$ cat src/rtl/fetch_redirect_ctrl_if.sv
// rtl/fetch_redirect_ctrl_if.sv - config package and fetch/redirect handshake interface
package config_pkg;
   typedef struct packed {
      int unsigned PLEN;
      int unsigned ILEN;
      int unsigned INSTR_PER_FETCH;
   } cfg_t;

   localparam cfg_t EmptyCfg = '{PLEN: 32, ILEN: 32, INSTR_PER_FETCH: 4};
endpackage

interface fetch_redirect_ctrl_if #(
   parameter config_pkg::cfg_t Cfg = config_pkg::EmptyCfg
);
   localparam int PLEN = int'(Cfg.PLEN);
   localparam int ILEN = int'(Cfg.ILEN);
   localparam int IPF  = int'(Cfg.INSTR_PER_FETCH);

   logic                           redirect_valid_i;
   logic [PLEN-1:0]                redirect_pc_i;
   logic                           req_valid_o;
   logic                           req_ready_i;
   logic [PLEN-1:0]                req_pc_o;
   logic                           rsp_valid_i;
   logic                           rsp_ready_o;
   logic [IPF-1:0][ILEN-1:0]       rsp_instrs_i;
   logic [PLEN-1:0]                rsp_pc_i;
   logic                           fe_valid_o;
   logic                           fe_ready_i;
   logic [IPF-1:0][ILEN-1:0]       fe_instrs_o;
   logic [PLEN-1:0]                fe_pc_o;
   logic                           ibuf_flush_o;
   logic                           busy_o;

   // master: the fetch controller; slave: I-cache, backend and instruction buffer
   modport master (
      input  redirect_valid_i, redirect_pc_i, req_ready_i, rsp_valid_i,
             rsp_instrs_i, rsp_pc_i, fe_ready_i,
      output req_valid_o, req_pc_o, rsp_ready_o, fe_valid_o, fe_instrs_o,
             fe_pc_o, ibuf_flush_o, busy_o
   );

   modport slave (
      output redirect_valid_i, redirect_pc_i, req_ready_i, rsp_valid_i,
             rsp_instrs_i, rsp_pc_i, fe_ready_i,
      input  req_valid_o, req_pc_o, rsp_ready_o, fe_valid_o, fe_instrs_o,
             fe_pc_o, ibuf_flush_o, busy_o
   );
endinterface

$ cat src/rtl/fetch_redirect_ctrl.sv
// rtl/fetch_redirect_ctrl.sv - sequential fetch PC generator with credit limit and redirect flush/drain
module fetch_redirect_ctrl #(
   parameter config_pkg::cfg_t Cfg             = config_pkg::EmptyCfg,
   parameter logic [31:0]      RESET_PC        = 32'h8000_0000,
   parameter int               MAX_OUTSTANDING = 4
) (
   input  logic                  clk_i,
   input  logic                  rst_i,
   fetch_redirect_ctrl_if.master bus
);
   localparam int PLEN = int'(Cfg.PLEN);
   localparam int ILEN = int'(Cfg.ILEN);
   localparam int IPF  = int'(Cfg.INSTR_PER_FETCH);
   localparam int CW   = $clog2(MAX_OUTSTANDING + 1);

   localparam logic [PLEN-1:0] RST_PC      = PLEN'(RESET_PC);
   localparam logic [PLEN-1:0] GROUP_BYTES = PLEN'(IPF * ILEN / 8);
   localparam logic [CW-1:0]   MAX_CNT     = CW'(MAX_OUTSTANDING);

   typedef enum logic [1:0] {RUN, FLUSH, DRAIN} state_e;

   state_e          state_q, state_d;
   logic [PLEN-1:0] pc_q, pc_d;
   logic [CW-1:0]   outst_q, outst_d;

   logic req_valid, rsp_ready, fe_valid, flush;
   logic req_hs, rsp_hs;

   always_comb begin
      req_valid = 1'b0;
      rsp_ready = 1'b0;
      fe_valid  = 1'b0;
      flush     = 1'b0;
      unique case (state_q)
         RUN: begin
            req_valid = (outst_q < MAX_CNT) && !bus.redirect_valid_i;
            fe_valid  = bus.rsp_valid_i;
            rsp_ready = bus.fe_ready_i;
         end
         FLUSH: begin
            flush     = 1'b1;
            rsp_ready = 1'b1;
         end
         DRAIN: begin
            rsp_ready = 1'b1;
         end
         default: ;
      endcase
      // Reset must look idle to both neighbours even mid-transaction
      if (rst_i) begin
         req_valid = 1'b0;
         rsp_ready = 1'b0;
         fe_valid  = 1'b0;
         flush     = 1'b0;
      end
   end

   assign req_hs = req_valid && bus.req_ready_i;
   assign rsp_hs = bus.rsp_valid_i && rsp_ready;

   always_comb begin
      outst_d = outst_q;
      if (req_hs && !rsp_hs) begin
         outst_d = outst_q + CW'(1);
      end else if (!req_hs && rsp_hs) begin
         outst_d = outst_q - CW'(1);
      end
   end

   always_comb begin
      state_d = state_q;
      pc_d    = pc_q;
      if (req_hs) begin
         pc_d = pc_q + GROUP_BYTES;
      end
      unique case (state_q)
         RUN:     state_d = RUN;
         FLUSH:   state_d = (outst_d == '0) ? RUN : DRAIN;
         DRAIN:   state_d = (outst_d == '0) ? RUN : DRAIN;
         default: state_d = RUN;
      endcase
      // Latest redirect wins, and the buffer must be flushed again for it
      if (bus.redirect_valid_i) begin
         state_d = FLUSH;
         pc_d    = bus.redirect_pc_i;
      end
   end

   always_ff @(posedge clk_i) begin
      if (rst_i) begin
         state_q <= RUN;
         pc_q    <= RST_PC;
         outst_q <= '0;
      end else begin
         state_q <= state_d;
         pc_q    <= pc_d;
         outst_q <= outst_d;
      end
   end

   assign bus.req_valid_o  = req_valid;
   assign bus.req_pc_o     = pc_q;
   assign bus.rsp_ready_o  = rsp_ready;
   assign bus.fe_valid_o   = fe_valid;
   assign bus.fe_instrs_o  = bus.rsp_instrs_i;
   assign bus.fe_pc_o      = bus.rsp_pc_i;
   assign bus.ibuf_flush_o = flush;
   assign bus.busy_o       = !rst_i && (state_q != RUN);

   a_no_orphan_rsp: assert property (@(posedge clk_i) disable iff (rst_i)
      !(bus.rsp_valid_i && outst_q == '0));
   a_flush_only_in_flush: assert property (@(posedge clk_i) disable iff (rst_i)
      bus.ibuf_flush_o |-> state_q == FLUSH);
   a_credit_bound: assert property (@(posedge clk_i) disable iff (rst_i)
      outst_q <= MAX_CNT);
endmodule

$ cat src/flat_wrapper.sv
// flat-port wrapper written by rule: the top's interface ports become plain ports
module fetch_redirect_ctrl_flat 
#(
   parameter config_pkg::cfg_t Cfg             = config_pkg::EmptyCfg,
   parameter logic [31:0]      RESET_PC        = 32'h8000_0000,
   parameter int               MAX_OUTSTANDING = 4
)
  (clk_i, rst_i, bus_redirect_valid_i, bus_redirect_pc_i, bus_req_ready_i, bus_rsp_valid_i, bus_rsp_instrs_i, bus_rsp_pc_i, bus_fe_ready_i, bus_req_valid_o, bus_req_pc_o, bus_rsp_ready_o, bus_fe_valid_o, bus_fe_instrs_o, bus_fe_pc_o, bus_ibuf_flush_o, bus_busy_o);
  fetch_redirect_ctrl_if #(.Cfg(Cfg)) bus_i ();
  input  logic clk_i;
  input  logic rst_i;
  input wire logic [$bits(bus_i.redirect_valid_i)-1:0] bus_redirect_valid_i;
  input wire logic [$bits(bus_i.redirect_pc_i)-1:0] bus_redirect_pc_i;
  input wire logic [$bits(bus_i.req_ready_i)-1:0] bus_req_ready_i;
  input wire logic [$bits(bus_i.rsp_valid_i)-1:0] bus_rsp_valid_i;
  input wire logic [$bits(bus_i.rsp_instrs_i)-1:0] bus_rsp_instrs_i;
  input wire logic [$bits(bus_i.rsp_pc_i)-1:0] bus_rsp_pc_i;
  input wire logic [$bits(bus_i.fe_ready_i)-1:0] bus_fe_ready_i;
  output wire logic [$bits(bus_i.req_valid_o)-1:0] bus_req_valid_o;
  output wire logic [$bits(bus_i.req_pc_o)-1:0] bus_req_pc_o;
  output wire logic [$bits(bus_i.rsp_ready_o)-1:0] bus_rsp_ready_o;
  output wire logic [$bits(bus_i.fe_valid_o)-1:0] bus_fe_valid_o;
  output wire logic [$bits(bus_i.fe_instrs_o)-1:0] bus_fe_instrs_o;
  output wire logic [$bits(bus_i.fe_pc_o)-1:0] bus_fe_pc_o;
  output wire logic [$bits(bus_i.ibuf_flush_o)-1:0] bus_ibuf_flush_o;
  output wire logic [$bits(bus_i.busy_o)-1:0] bus_busy_o;
  assign bus_i.redirect_valid_i = bus_redirect_valid_i;
  assign bus_i.redirect_pc_i = bus_redirect_pc_i;
  assign bus_i.req_ready_i = bus_req_ready_i;
  assign bus_i.rsp_valid_i = bus_rsp_valid_i;
  assign bus_i.rsp_instrs_i = bus_rsp_instrs_i;
  assign bus_i.rsp_pc_i = bus_rsp_pc_i;
  assign bus_i.fe_ready_i = bus_fe_ready_i;
  assign bus_req_valid_o = bus_i.req_valid_o;
  assign bus_req_pc_o = bus_i.req_pc_o;
  assign bus_rsp_ready_o = bus_i.rsp_ready_o;
  assign bus_fe_valid_o = bus_i.fe_valid_o;
  assign bus_fe_instrs_o = bus_i.fe_instrs_o;
  assign bus_fe_pc_o = bus_i.fe_pc_o;
  assign bus_ibuf_flush_o = bus_i.ibuf_flush_o;
  assign bus_busy_o = bus_i.busy_o;
  fetch_redirect_ctrl #(.Cfg(Cfg), .RESET_PC(RESET_PC), .MAX_OUTSTANDING(MAX_OUTSTANDING)) u_core (.clk_i(clk_i), .rst_i(rst_i), .bus(bus_i));
endmodule
$ cat config.mk
export PLATFORM = ihp-sg13g2
export DESIGN_NAME = fetch_redirect_ctrl_flat
export DESIGN_NICKNAME = d
export VERILOG_FILES = /design/src/rtl/fetch_redirect_ctrl_if.sv /design/src/rtl/fetch_redirect_ctrl.sv /design/src/flat_wrapper.sv
export SDC_FILE = /design/constraint.sdc
export NUM_CORES = 1
export LEC_CHECK = 0
export BUFFER_PORTS_ARGS = -buffer_cell sg13g2_buf_2
export CORE_MARGIN = 18
export CORE_UTILIZATION = 40
export CTS_CLUSTER_DIAMETER = 40
export DETAILED_ROUTE_END_ITERATION = 7
export PLACE_DENSITY = 0.92
export REMOVE_ABC_BUFFERS = 1
export SKIP_LAST_GASP = 1
export SYNTH_ARGS = -nofsm -noshare
export SYNTH_HDL_FRONTEND = slang
export SYNTH_SLANG_ARGS = --single-unit
$ cat constraint.sdc
create_clock -name clk_i -period 3.2 [get_ports clk_i]
set_clock_uncertainty 0.15 [all_clocks]
set_input_delay 0.32 -clock clk_i [delete_from_list [all_inputs] [get_ports clk_i]]
set_output_delay 0.32 -clock clk_i [all_outputs]
set_load 0.02 [all_outputs]
==> impl_metrics.csv, run 1 <==
group,metric,value,unit
run_status,status,"finished, final reports clean",
grt,grt_antenna_before_repair,0,
layout,post_route_cells_drive_above_1_share,21.4,%
routing,route.detailed.wl_per_inst,87.8,um
place,port_buffers,74,
place,routabilityCongestion,1.07,
yosys,synth_top_cell_area_share,33.3,%
pwr,total_power,1040,uW
routing,detail_route.iter0.violations,487,
floorplan,well_tap_count,0,
critical_path,path_buf_inv,1,
critical_path,critPathTopFamily,"simple AND/OR/NAND/NOR gates",
critical_path,type_of_the_setup_path_with_the_least_slack,"register to register",
grt,number_of_global_route_vias_before_repair,2775,
yosys,postSynthRegisterBits,37,
place,pre_cts_ws,1.36,ns
routing,final_antenna_net_count,0,
pwr,total_leakage_power,0.507,uW
critical_path,ff2ff_path_depth,6,
timing,tightestPinTransition,0.341,ns
layout,antenna-diode-count,0,
clock_tree,cts_root_buffer,"sg13g2_buf_4",
critical_path,cpMaxStageDelayCell,"sg13g2_nand4_1",
timing,relSlewSlack,86.4,%
timing,maxClockFrequency,558,MHz
pwr,irDropWorstVdd,1.79,mV
critical_path,cp.arrival,1.73,ns
critical_path,data_required_critical_path,3.14,ns
clock_tree,h_tree_levels,3,
timing,post-route-min-period,1.79,ns
worst_hold_path,timing.hold.worst.class,"primary input to register",
timing,timing.final.setup_violations,0,
clock_tree,path_clk_slew,0.04,ns
critical_path,worst_r2r_endpoint,"u_core.bus.req_pc_o[28]$_SDFFE_PP0P_",
floorplan,pin_count,395,
floorplan,core_region_area,0.0132,mm2
routing,post-route-drc-count,0,
timing,grt_setup_unrepaired,"no",
clock_tree,post-cts-setup-buffer-count,0,
timing,pins_over_their_fanout_limit,0,
worst_hold_path,timing.hold.worst_endpoint,"u_core.bus.req_pc_o[20]$_SDFFE_PP0P_",
routing,dr_total_vias,3146,
place,placement_cell_area,0.00521,mm2
worst_hold_path,worst_hold_path.num_cells,2,
yosys,synth_top_cell_by_area,"sg13g2_dfrbpq_1",
critical_path,setup.worst_path.start_class,"register",
yosys,synth.area.top_cells,"sg13g2_dfrbpq_1 (33%), sg13g2_buf_1 (23%), sg13g2_a22oi_1 (4.8%)",
yosys,synthDistinctLibCells,34,
critical_path,crit_path_end_kind,"register",
clock_tree,number_of_sinks_driven_by_the_clock_tree,37,
place,hpwl,34100,um
critical_path,worstPathCellList,"nand4_1 > nor3_2 > buf_1 > nand4_1 > xor2_1 > o21ai_1",
clock_tree,cts_buffer_depth,2,
floorplan,placement_rows,30,
timing,worst_slack,1.41,ns
timing,setup-tns-final,0,ns
clock_tree,cts-resized-gates,0,
layout,area_growth,-1.67,%
timing,hold_viol,0,
critical_path,critical_path.most_common_cell,"sg13g2_nand4_1",
layout,final_design_area_no_fill,0.00536,mm2
clock_tree,clk-insertion-delay-late,0.23,ns
layout,fillerInstances,851,
worst_hold_path,worst_hold_startpoint,"rst_i",
clock_tree,cts_inserted_buffers,9,
routing,via_per_inst,7.56,
yosys,synth_cell_area,0.00545,mm2
timing,slew_violations,0,
floorplan,die_area,0.0233,mm2
job,drv.max_cap_violation_count,0,
yosys,post_synth.cell_area_avg,12.1,um2
grt,first_pass_grt_wire_length,43100,um
clock_tree,cts_hold_buffers,0,
grt,grt_usage,20.5,%
grt,grt.overflow.total,0,
critical_path,rr_startpoint,"u_core.bus.req_pc_o[12]$_SDFFE_PP0P_",
layout,final_net_count,613,
layout,multiInputGateArea,0.00222,mm2
critical_path,setup.reg_to_reg.worst_slack,1.41,ns
clock_tree,clock_tree_from_tritoncts,"done",
critical_path,cp_slowest_stage_delay,0.34,ns
timing,layout_worst_path_cycle_share,56.0,%
floorplan,dieHeight,153,um
grt,maximum_number_of_pins_on_one_net_before_global_route_repair,9,
yosys,synthCells,450,
routing,totalWireLength,36500,um
yosys,postSynth.topFlopCell,"sg13g2_dfrbpq_1",
layout,regArea,0.00181,mm2
floorplan,initial_utilization,41.3,%
routing,detail_route.first_pass.iterations,5,
floorplan,die_x,153,um
yosys,synth-warning-count,1,
yosys,yosysSeqAreaShare,33.3,%
pwr,power_density,194,mW/mm2
critical_path,critical_path.max_fanout,8,
[synthesized netlist by cell type (2+ instances only)]
| cell type | number |
|---|---|
| sg13g2_or3_1 | 3 |
| sg13g2_a221oi_1 | 5 |
| sg13g2_and2_1 | 4 |
| sg13g2_inv_1 | 14 |
| sg13g2_nor2b_1 | 10 |
| sg13g2_nand2b_1 | 7 |
| sg13g2_nand3_1 | 13 |
| sg13g2_xor2_1 | 5 |
| sg13g2_nor3_1 | 15 |
| sg13g2_and3_1 | 3 |
| sg13g2_xnor2_1 | 4 |
| sg13g2_nand4_1 | 12 |
| sg13g2_a21oi_1 | 26 |
| sg13g2_or4_1 | 3 |
| sg13g2_mux2_1 | 2 |
| sg13g2_nor2_1 | 24 |
| sg13g2_o21ai_1 | 19 |
| sg13g2_nand2_1 | 14 |
| sg13g2_a22oi_1 | 24 |
| sg13g2_buf_1 | 171 |
| sg13g2_and4_1 | 2 |
| sg13g2_dfrbpq_1 | 37 |
| sg13g2_or2_1 | 8 |
| sg13g2_nor4_1 | 2 |
| sg13g2_nand3b_1 | 7 |
| sg13g2_buf_4 | 2 |
| sg13g2_buf_2 | 4 |
| sg13g2_a21o_1 | 2 |
| sg13g2_nor4_2 | 3 |
[report_power, final]
group          total [uW]  switching, uW  internal, uW
Combinational         134           78.5          55.3
Sequential            681           25.0           656
Clock                 226            119           106
Total                1040            223           817
[through the flow]
step / instances / utilization (%) / hold slack, ns
final: 416 / 40.7 / 0.118
after CTS: 416 / 40.7 / 0.0988
after floorplan: 308 / - / 0.145
after global routing: 416 / 40.7 / 0.0935
after detailed placement: 404 / 39.5 / 0.150
after global placement: 404 / 39.5 / 0.142
[final cells by class]
cell class                      count  share of cell area (%)
Clock buffer                        9                    2.44
Clock inverter                      3                   0.305
Inverter                           14                    1.42
Multi-Input combinational cell    220                    41.5
Sequential cell                    37                    33.8
Tie cell                           37                    5.01
Timing Repair Buffer               96                    15.5
[state kept, by name, summed over array words and instances, names as in the netlist]
name and flops:
u_core.bus.req_pc_o 32, u_core.state_q 2, u_core.outst_q 3
[cell usage in the layout, fill, tap and decap left out, types with 3 or more instances in the layout]
| cell type | count |
|---|---|
| sg13g2_buf_4 | 9 |
| sg13g2_nor2_1 | 24 |
| sg13g2_dfrbpq_1 | 37 |
| sg13g2_a22oi_1 | 24 |
| sg13g2_buf_2 | 74 |
| sg13g2_nor4_2 | 3 |
| sg13g2_buf_1 | 22 |
| sg13g2_nand2b_1 | 7 |
| sg13g2_tiehi | 37 |
| sg13g2_inv_1 | 17 |
| sg13g2_a21oi_1 | 26 |
| sg13g2_or4_1 | 3 |
| sg13g2_a221oi_1 | 5 |
| sg13g2_xnor2_1 | 4 |
| sg13g2_and2_1 | 4 |
| sg13g2_nand4_1 | 12 |
| sg13g2_nand3_1 | 13 |
| sg13g2_or3_1 | 3 |
| sg13g2_o21ai_1 | 19 |
| sg13g2_and3_1 | 3 |
| sg13g2_or2_1 | 8 |
| sg13g2_nand2_1 | 14 |
| sg13g2_xor2_1 | 5 |
| sg13g2_nand3b_1 | 7 |
| sg13g2_nor3_1 | 15 |
| sg13g2_nor2b_1 | 10 |
[routing by layer]
metal   GRT usage [%]  vias up  wire length [um]  part of all wire [%]
Metal2           43.7     1540             15200                    42
Metal1              -     1292                 -                     -
Metal5              0        -               151                  0.41
Metal3           34.9      291             17700                    48
Metal4           4.87       23              3540                   9.7
[how the worst max path moves through the flow]
stage,endpoint,depth (start not counted),start
final,u_core.bus.req_pc_o[28]$_SDFFE_PP0P_,6,u_core.bus.req_pc_o[12]$_SDFFE_PP0P_
after global routing,u_core.bus.req_pc_o[28]$_SDFFE_PP0P_,6,u_core.bus.req_pc_o[12]$_SDFFE_PP0P_
after CTS,u_core.bus.req_pc_o[28]$_SDFFE_PP0P_,6,u_core.bus.req_pc_o[12]$_SDFFE_PP0P_
after detailed placement,u_core.bus.req_pc_o[4]$_SDFFE_PP0P_,8,rst_i
after global placement,u_core.bus.req_pc_o[4]$_SDFFE_PP0P_,8,rst_i
after floorplan,u_core.bus.req_pc_o[14]$_SDFFE_PP0P_,5,bus_redirect_valid_i
[worst reg2reg max path, stage by stage (launching register included)]
cell,delay [ns]
sg13g2_dfrbpq_1,0.25
sg13g2_nand4_1,0.34
sg13g2_nor3_2,0.31
sg13g2_buf_1,0.21
sg13g2_nand4_1,0.17
sg13g2_xor2_1,0.13
sg13g2_o21ai_1,0.10
[cells by family after synthesis]
| family | Yosys count | share of synthesized area, % |
|---|---|---|
| other | 1 | 0.133 |
| XOR/XNOR | 9 | 2.40 |
| flip-flops | 37 | 33.3 |
| AO/OA/AOI/OAI | 76 | 14.1 |
| AND/OR/NAND/NOR | 133 | 23.6 |
| buffers and inverters | 192 | 25.8 |
| multiplexers | 2 | 0.666 |
(Power assumes the default switching activity.)
==> inputs of run 2 (changes only) <==
--- a/config.mk
+++ b/config.mk
@@ -7,10 +7,10 @@
 export LEC_CHECK = 0
 export BUFFER_PORTS_ARGS = -buffer_cell sg13g2_buf_2
 export CORE_MARGIN = 18
-export CORE_UTILIZATION = 40
+export CORE_UTILIZATION = 37
 export CTS_CLUSTER_DIAMETER = 40
 export DETAILED_ROUTE_END_ITERATION = 7
-export PLACE_DENSITY = 0.92
+export PLACE_DENSITY = 0.86
 export REMOVE_ABC_BUFFERS = 1
 export SKIP_LAST_GASP = 1
 export SYNTH_ARGS = -nofsm -noshare
==> constraint.sdc (replaced) <==
create_clock -name clk_i -period 1.75 [get_ports clk_i]
set_clock_uncertainty 0.15 [all_clocks]
set_input_delay 0.175 -clock clk_i [delete_from_list [all_inputs] [get_ports clk_i]]
set_output_delay 0.175 -clock clk_i [all_outputs]
set_load 0.02 [all_outputs]
==> run 2 against run 1 <==
Critical path depth increased by 3; first-iteration DRC count down 19%; total power up 84%; worst setup slack lost 1.4 ns; cell count up 2.9%; highest routed layer unchanged.
==> impl_metrics.csv, run 2 (same netlist as run 1, synthesis figures left out) <==
group,metric,value,unit
timing,pins_over_their_fanout_limit,0,
place,placement_cell_area,0.00525,mm2
timing,layout_worst_path_cycle_share,96.7,%
pwr,sw_frac_of_total,21.4,%
critical_path,crit_start,"rst_i",
routing,detail_route.first_pass.iterations,4,
clock_tree,clock_tree_from_tritoncts,"done",
grt,grt.overflow.total,0,
timing,tightestPinTransition,0.380,ns
critical_path,timing.critical_path.to,"u_core.bus.req_pc_o[28]$_SDFFE_PP0P_",
floorplan,pin_count,395,
layout,final_design_area_no_fill,0.00551,mm2
pwr,power_density,347,mW/mm2
floorplan,core_region_area,0.0142,mm2
floorplan,die_area,0.0248,mm2
routing,detail_route.iter0.violations,396,
pwr,pwr-share-clk,21.6,%
timing,timing.final.setup_violations,0,
grt,grt_usage,19.4,%
worst_hold_path,timing.hold.worst.class,"primary input to register",
timing,whs,0.0197,ns
clock_tree,path_clk_slew,0.05,ns
floorplan,placement_rows,31,
routing,post-route-drc-count,0,
timing,relSlewSlack,84.8,%
clock_tree,post-cts-setup-buffer-count,0,
clock_tree,clk-insertion-delay-late,0.24,ns
place,port_buffers,74,
pwr,power.share.combinational,13.4,%
clock_tree,cts-resized-gates,0,
job,drv.max_cap_violation_count,0,
critical_path,cp.arrival,1.67,ns
grt,first_pass_grt_wire_length,42800,um
timing,maxClockFrequency,591,MHz
pwr,netsw,408,uW
routing,dr_total_vias,3256,
clock_tree,cts_root_buffer,"sg13g2_buf_4",
layout,post_route_cells_drive_above_1_share,20.8,%
grt,number_of_global_route_vias_before_repair,2867,
floorplan,well_tap_count,0,
timing,post-route-min-period,1.69,ns
grt,maximum_number_of_pins_on_one_net_before_global_route_repair,9,
critical_path,ff2ff_path_depth,6,
critical_path,setup.worst_path.start_class,"primary input",
critical_path,data_required_critical_path,1.72,ns
layout,antenna-diode-count,0,
layout,most-common-layout-cells,"sg13g2_buf_2 (74), sg13g2_dfrbpq_1 (37), sg13g2_tiehi (37)",
floorplan,dieHeight,157,um
run_status,status,"finished, final reports clean",
pwr,total_leakage_power,0.559,uW
routing,final_antenna_net_count,0,
layout,layout_commonest_cell,"sg13g2_buf_2",
critical_path,rr_startpoint,"u_core.bus.req_pc_o[18]$_SDFFE_PP0P_",
pwr,power.sequential.fraction,65.0,%
timing,slew_violations,0,
critical_path,setup.reg_to_reg.worst_slack,0.14,ns
pwr,irDropWorstVdd,5.33,mV
clock_tree,cts_inserted_buffers,9,
timing,hold_viol,0,
routing,via_per_inst,7.61,
clock_tree,number_of_sinks_driven_by_the_clock_tree,37,
timing,grt_setup_unrepaired,"no",
place,routabilityCongestion,0.952,
routing,route.detailed.wl_per_inst,87.1,um
layout,area_growth,1.10,%
layout,flip_flop_count_of_the_largest_register_all_copies_and_words_added,32,
critical_path,worst_r2r_endpoint,"u_core.bus.req_pc_o[30]$_SDFFE_PP0P_",
clock_tree,h_tree_levels,3,
layout,final_net_count,625,
floorplan,initial_utilization,38.4,%
routing,totalWireLength,37300,um
clock_tree,cts_buffer_depth,2,
timing,setup-tns-final,0,ns
place,hpwl,34500,um
critical_path,critical_path.max_fanout,8,
grt,grt_antenna_before_repair,0,
pwr,internal_power,1500,uW
critical_path,crit_path_end_kind,"register",
critical_path,type_of_the_setup_path_with_the_least_slack,"primary input to register",
floorplan,die_x,157,um
==> run 2: cell count changes in the layout (fill, tap and decap cells not counted), sizes merged <==
cell / previous run / this run
buf: 105 / 110
dlygate4sd3: 0 / 7
==> run 2: metrics by stage <==
stage	setup slack, ns	instances	utilization (%)	total power, uW
global placement	0.229	409	37.0	1480
detailed placement	0.190	409	37.0	1500
finish	0.0571	428	38.9	1910
global route	0.00584	428	38.9	1980
floorplan	0.245	308	-	1370
CTS	0.0443	428	38.9	1900
==> run 2: routing by layer <==
layer   wire length [um]  global-route usage [%]  up-vias
Metal1                 -                       -     1317
Metal2             15400                    42.1     1602
Metal3             17300                    31.2      270
Metal4              3180                    3.61       67
Metal5              1340                    2.13        -
==> run 2: timing repair <==
action	4_1_cts	5_1_grt
endpoints found under the hold margin	8	0
setup endpoints to repair	0	4
hold buffers	7	0
==> run 2: worst max-delay path, cell delays in order <==
cell and delay [ns]:
sg13g2_dlygate4sd3_1 0.36, sg13g2_buf_2 0.13, sg13g2_or4_1 0.28, sg13g2_or2_1 0.21, sg13g2_buf_1 0.17, sg13g2_buf_1 0.13, sg13g2_a22oi_1 0.09, sg13g2_or2_1 0.09
sg13g2_o21ai_1 0.04
==> run 2: power by group through the flow <==
stage                     sequential, uW  clock, uW  combinational, uW
after detailed placement            1260          0                240
after global placement              1250          0                232
after floorplan                     1270          0               98.1
after CTS                           1240        412                250
final                               1240        413                256
after global routing                1250        455                275
==> run 2: cell type report <==
cell class	count	area [um2]
Fill cell	931	8670
Multi-Input combinational cell	220	2220
Inverter	14	76.2
Sequential cell	37	1810
Timing Repair Buffer	108	982
Tie cell	37	269
Clock inverter	3	16.3
Clock buffer	9	131
==> run 2: how the worst min path moves through the flow <==
stage / start / end / slack, ns / cells past startpoint
final: bus_redirect_pc_i[30] / u_core.bus.req_pc_o[30]$_SDFFE_PP0P_ / 0.02 / 3
after global routing: bus_redirect_pc_i[22] / u_core.bus.req_pc_o[22]$_SDFFE_PP0P_ / 0.003 / 3
after CTS: bus_redirect_pc_i[30] / u_core.bus.req_pc_o[30]$_SDFFE_PP0P_ / 0.00008 / 3
after detailed placement: u_core.bus.req_pc_o[0]$_SDFFE_PP0P_ / u_core.bus.req_pc_o[0]$_SDFFE_PP0P_ / 0.16 / 2
after global placement: u_core.bus.req_pc_o[3]$_SDFFE_PP0P_ / u_core.bus.req_pc_o[3]$_SDFFE_PP0P_ / 0.14 / 2
after floorplan: rst_i / u_core.bus.req_pc_o[0]$_SDFFE_PP0P_ / 0.08 / 1
==> inputs of run 3 (changes only) <==
--- a/config.mk
+++ b/config.mk
@@ -10,6 +10,7 @@
 export CORE_UTILIZATION = 37
 export CTS_CLUSTER_DIAMETER = 40
 export DETAILED_ROUTE_END_ITERATION = 7
+export HOLD_SLACK_MARGIN = 0.03
 export PLACE_DENSITY = 0.86
 export REMOVE_ABC_BUFFERS = 1
 export SKIP_LAST_GASP = 1
==> run 3 against run 2 <==
Worst hold slack improved by 0.031 ns; sequential share of layout area fell by 1.6 points; cell count rose by 4.0%; critical path depth fell by 1; clock-buffer cell count did not move; critical path type unchanged; critical endpoint is now u_core.bus.req_pc_o[7]$_SDFFE_PP0P_; fmax fell by 0.64%; die area did not move; largest cell class unchanged; register-to-register slack barely moved; cell area rose by 5.0%.
==> impl_metrics.csv, run 3 (same netlist as run 1, synthesis figures left out) <==
group,metric,value,unit
run_status,status,"finished, final reports clean",
critical_path,worstPathCellList,"dlygate4sd3_1 > buf_2 > or4_1 > or2_1 > buf_1 > nor2_1 > a22oi_1 > a21oi_1",
critical_path,ff2ff_path_depth,5,
timing,tightestPinTransition,0.380,ns
routing,via_per_inst,7.44,
clock_tree,h_tree_levels,3,
critical_path,cp.arrival,1.66,ns
routing,detail_route.wirelength.metal2,15700,um
worst_hold_path,timing.hold.worst.class,"primary input to register",
floorplan,well_tap_count,0,
grt,grt_antenna_before_repair,0,
timing,pins_over_their_fanout_limit,0,
clock_tree,clock_tree_from_tritoncts,"done",
routing,route.detailed.wl_per_inst,84.6,um
layout,most-common-layout-cells,"sg13g2_buf_2 (74), sg13g2_dfrbpq_1 (37), sg13g2_tiehi (37)",
floorplan,dieHeight,157,um
place,routabilityCongestion,0.952,
layout,flip_flop_count_of_the_largest_register_all_copies_and_words_added,32,
clock_tree,clk-insertion-delay-late,0.24,ns
critical_path,worst_r2r_endpoint,"u_core.bus.req_pc_o[28]$_SDFFE_PP0P_",
place,port_buffers,74,
routing,metal3RoutedLength,17600,um
routing,detail_route.first_pass.iterations,5,
timing,post-route-min-period,1.70,ns
clock_tree,path_clk_slew,0.04,ns
worst_hold_path,worst_hold_path.num_cells,3,
floorplan,placement_rows,31,
routing,dr_total_vias,3312,
routing,totalWireLength,37700,um
routing,detail_route.iter0.violations,377,
clock_tree,cts_inserted_buffers,9,
grt,first_pass_grt_wire_length,43200,um
clock_tree,cts_buffer_depth,2,
timing,slew_violations,0,
clock_tree,cts_root_buffer,"sg13g2_buf_4",
critical_path,crit_start,"rst_i",
floorplan,core_region_area,0.0142,mm2
clock_tree,number_of_sinks_driven_by_the_clock_tree,37,
timing,maxClockFrequency,587,MHz
pwr,irDropWorstVdd,5.48,mV
routing,post-route-drc-count,0,
critical_path,data_required_critical_path,1.71,ns
grt,grt.overflow.total,0,
layout,final_net_count,642,
timing,setup-tns-final,0,ns
layout,post_route_cells_drive_above_1_share,20.0,%
grt,maximum_number_of_pins_on_one_net_before_global_route_repair,9,
critical_path,critical_path.max_fanout,8,
layout,layout_commonest_cell,"sg13g2_buf_2",
floorplan,initial_utilization,38.4,%
routing,final_antenna_net_count,0,
layout,finish.cell_count_without_fillers,445,
pwr,power_density,336,mW/mm2
layout,area_growth,6.20,%
critical_path,type_of_the_setup_path_with_the_least_slack,"primary input to register",
floorplan,die_area,0.0248,mm2
critical_path,cpMaxStageDelayCell,"sg13g2_dlygate4sd3_1",
timing,relSlewSlack,84.9,%
clock_tree,post-cts-setup-buffer-count,0,
timing,layout_worst_path_cycle_share,97.4,%
timing,hold_viol,0,
layout,multiInputGateArea,0.00222,mm2
timing,grt_setup_unrepaired,"no",
critical_path,cp_slowest_stage_delay,0.36,ns
floorplan,pin_count,395,
critical_path,crit_path_end_kind,"register",
pwr,total_leakage_power,0.546,uW
routing,metal4WireLength,3160,um
critical_path,rr_startpoint,"u_core.bus.req_pc_o[4]$_SDFFE_PP0P_",
grt,number_of_global_route_vias_before_repair,2943,
place,hpwl,34500,um
job,drv.max_cap_violation_count,0,
critical_path,setup.worst_path.start_class,"primary input",
floorplan,die_x,157,um
critical_path,timing.critical_path.to,"u_core.bus.req_pc_o[7]$_SDFFE_PP0P_",
grt,grt_usage,19.6,%
layout,antenna-diode-count,0,
layout,finalCoreUtilization,40.8,%
layout,fillerInstances,920,
layout,regArea,0.00181,mm2
place,cell_count_after_placement,409,
clock_tree,cts-resized-gates,0,
critical_path,setup.reg_to_reg.worst_slack,0.15,ns
timing,timing.final.setup_violations,0,
==> run 3: cell types whose count changed in the layout (fill, tap and decap cells not counted) <==
cell,change
sg13g2_dlygate4sd3_1,+17
==> run 3: area by class of cell <==
cell class	count	area share (%)
inverters	14	1.32
repair buffers	125	21.8
clock inverters	3	0.282
clock buffers	9	2.26
tie cells	37	4.64
flip-flops and latches	37	31.3
multi-input cells	220	38.4
==> run 3: layer usage <==
metal,part of all wire [%],vias to the layer above,global-route usage (%)
Metal5,3.4,-,2.13
Metal4,8.4,70,3.56
Metal3,47,238,31.2
Metal2,42,1656,42.8
Metal1,-,1348,-
==> run 3: worst min path at each step <==
stage / from / to
final: bus_redirect_pc_i[17] / u_core.bus.req_pc_o[17]$_SDFFE_PP0P_
after detailed placement: u_core.bus.req_pc_o[0]$_SDFFE_PP0P_ / u_core.bus.req_pc_o[0]$_SDFFE_PP0P_
after CTS: bus_redirect_pc_i[23] / u_core.bus.req_pc_o[23]$_SDFFE_PP0P_
after global routing: bus_redirect_pc_i[20] / u_core.bus.req_pc_o[20]$_SDFFE_PP0P_
after floorplan: rst_i / u_core.bus.req_pc_o[0]$_SDFFE_PP0P_
after global placement: u_core.bus.req_pc_o[3]$_SDFFE_PP0P_ / u_core.bus.req_pc_o[3]$_SDFFE_PP0P_
==> run 3: power breakdown <==
part           total [uW]  switching, uW  internal [uW]
Sequential           1240           44.3           1200
Clock                 417            223            194
Combinational         280            150            130
Total                1940            417           1520
==> run 3: repair_timing <==
item | CTS | global route
hold endpoints to repair | 22 | 2
endpoints found under the setup margin | 0 | 4
hold buffers | 22 | 2
==> run 3: per-stage QoR <==
stage               worst slack, ns  cell area, um2  power [uW]  hold WS (ns)
global route                0.00584            5780        2000        0.0349
finish                       0.0462            5780        1940        0.0511
floorplan                     0.245            4380        1370        0.0777
global placement              0.229            5250        1480         0.144
CTS                          0.0443            5750        1920        0.0339
detailed placement            0.190            5250        1500         0.160
==> run 3: worst max-delay path: cells and delay by family <==
family                 cells  cell delay (ns)
buffers and inverters      3             0.65
AND/OR/NAND/NOR            3             0.62
AO/OA/AOI/OAI              2             0.20
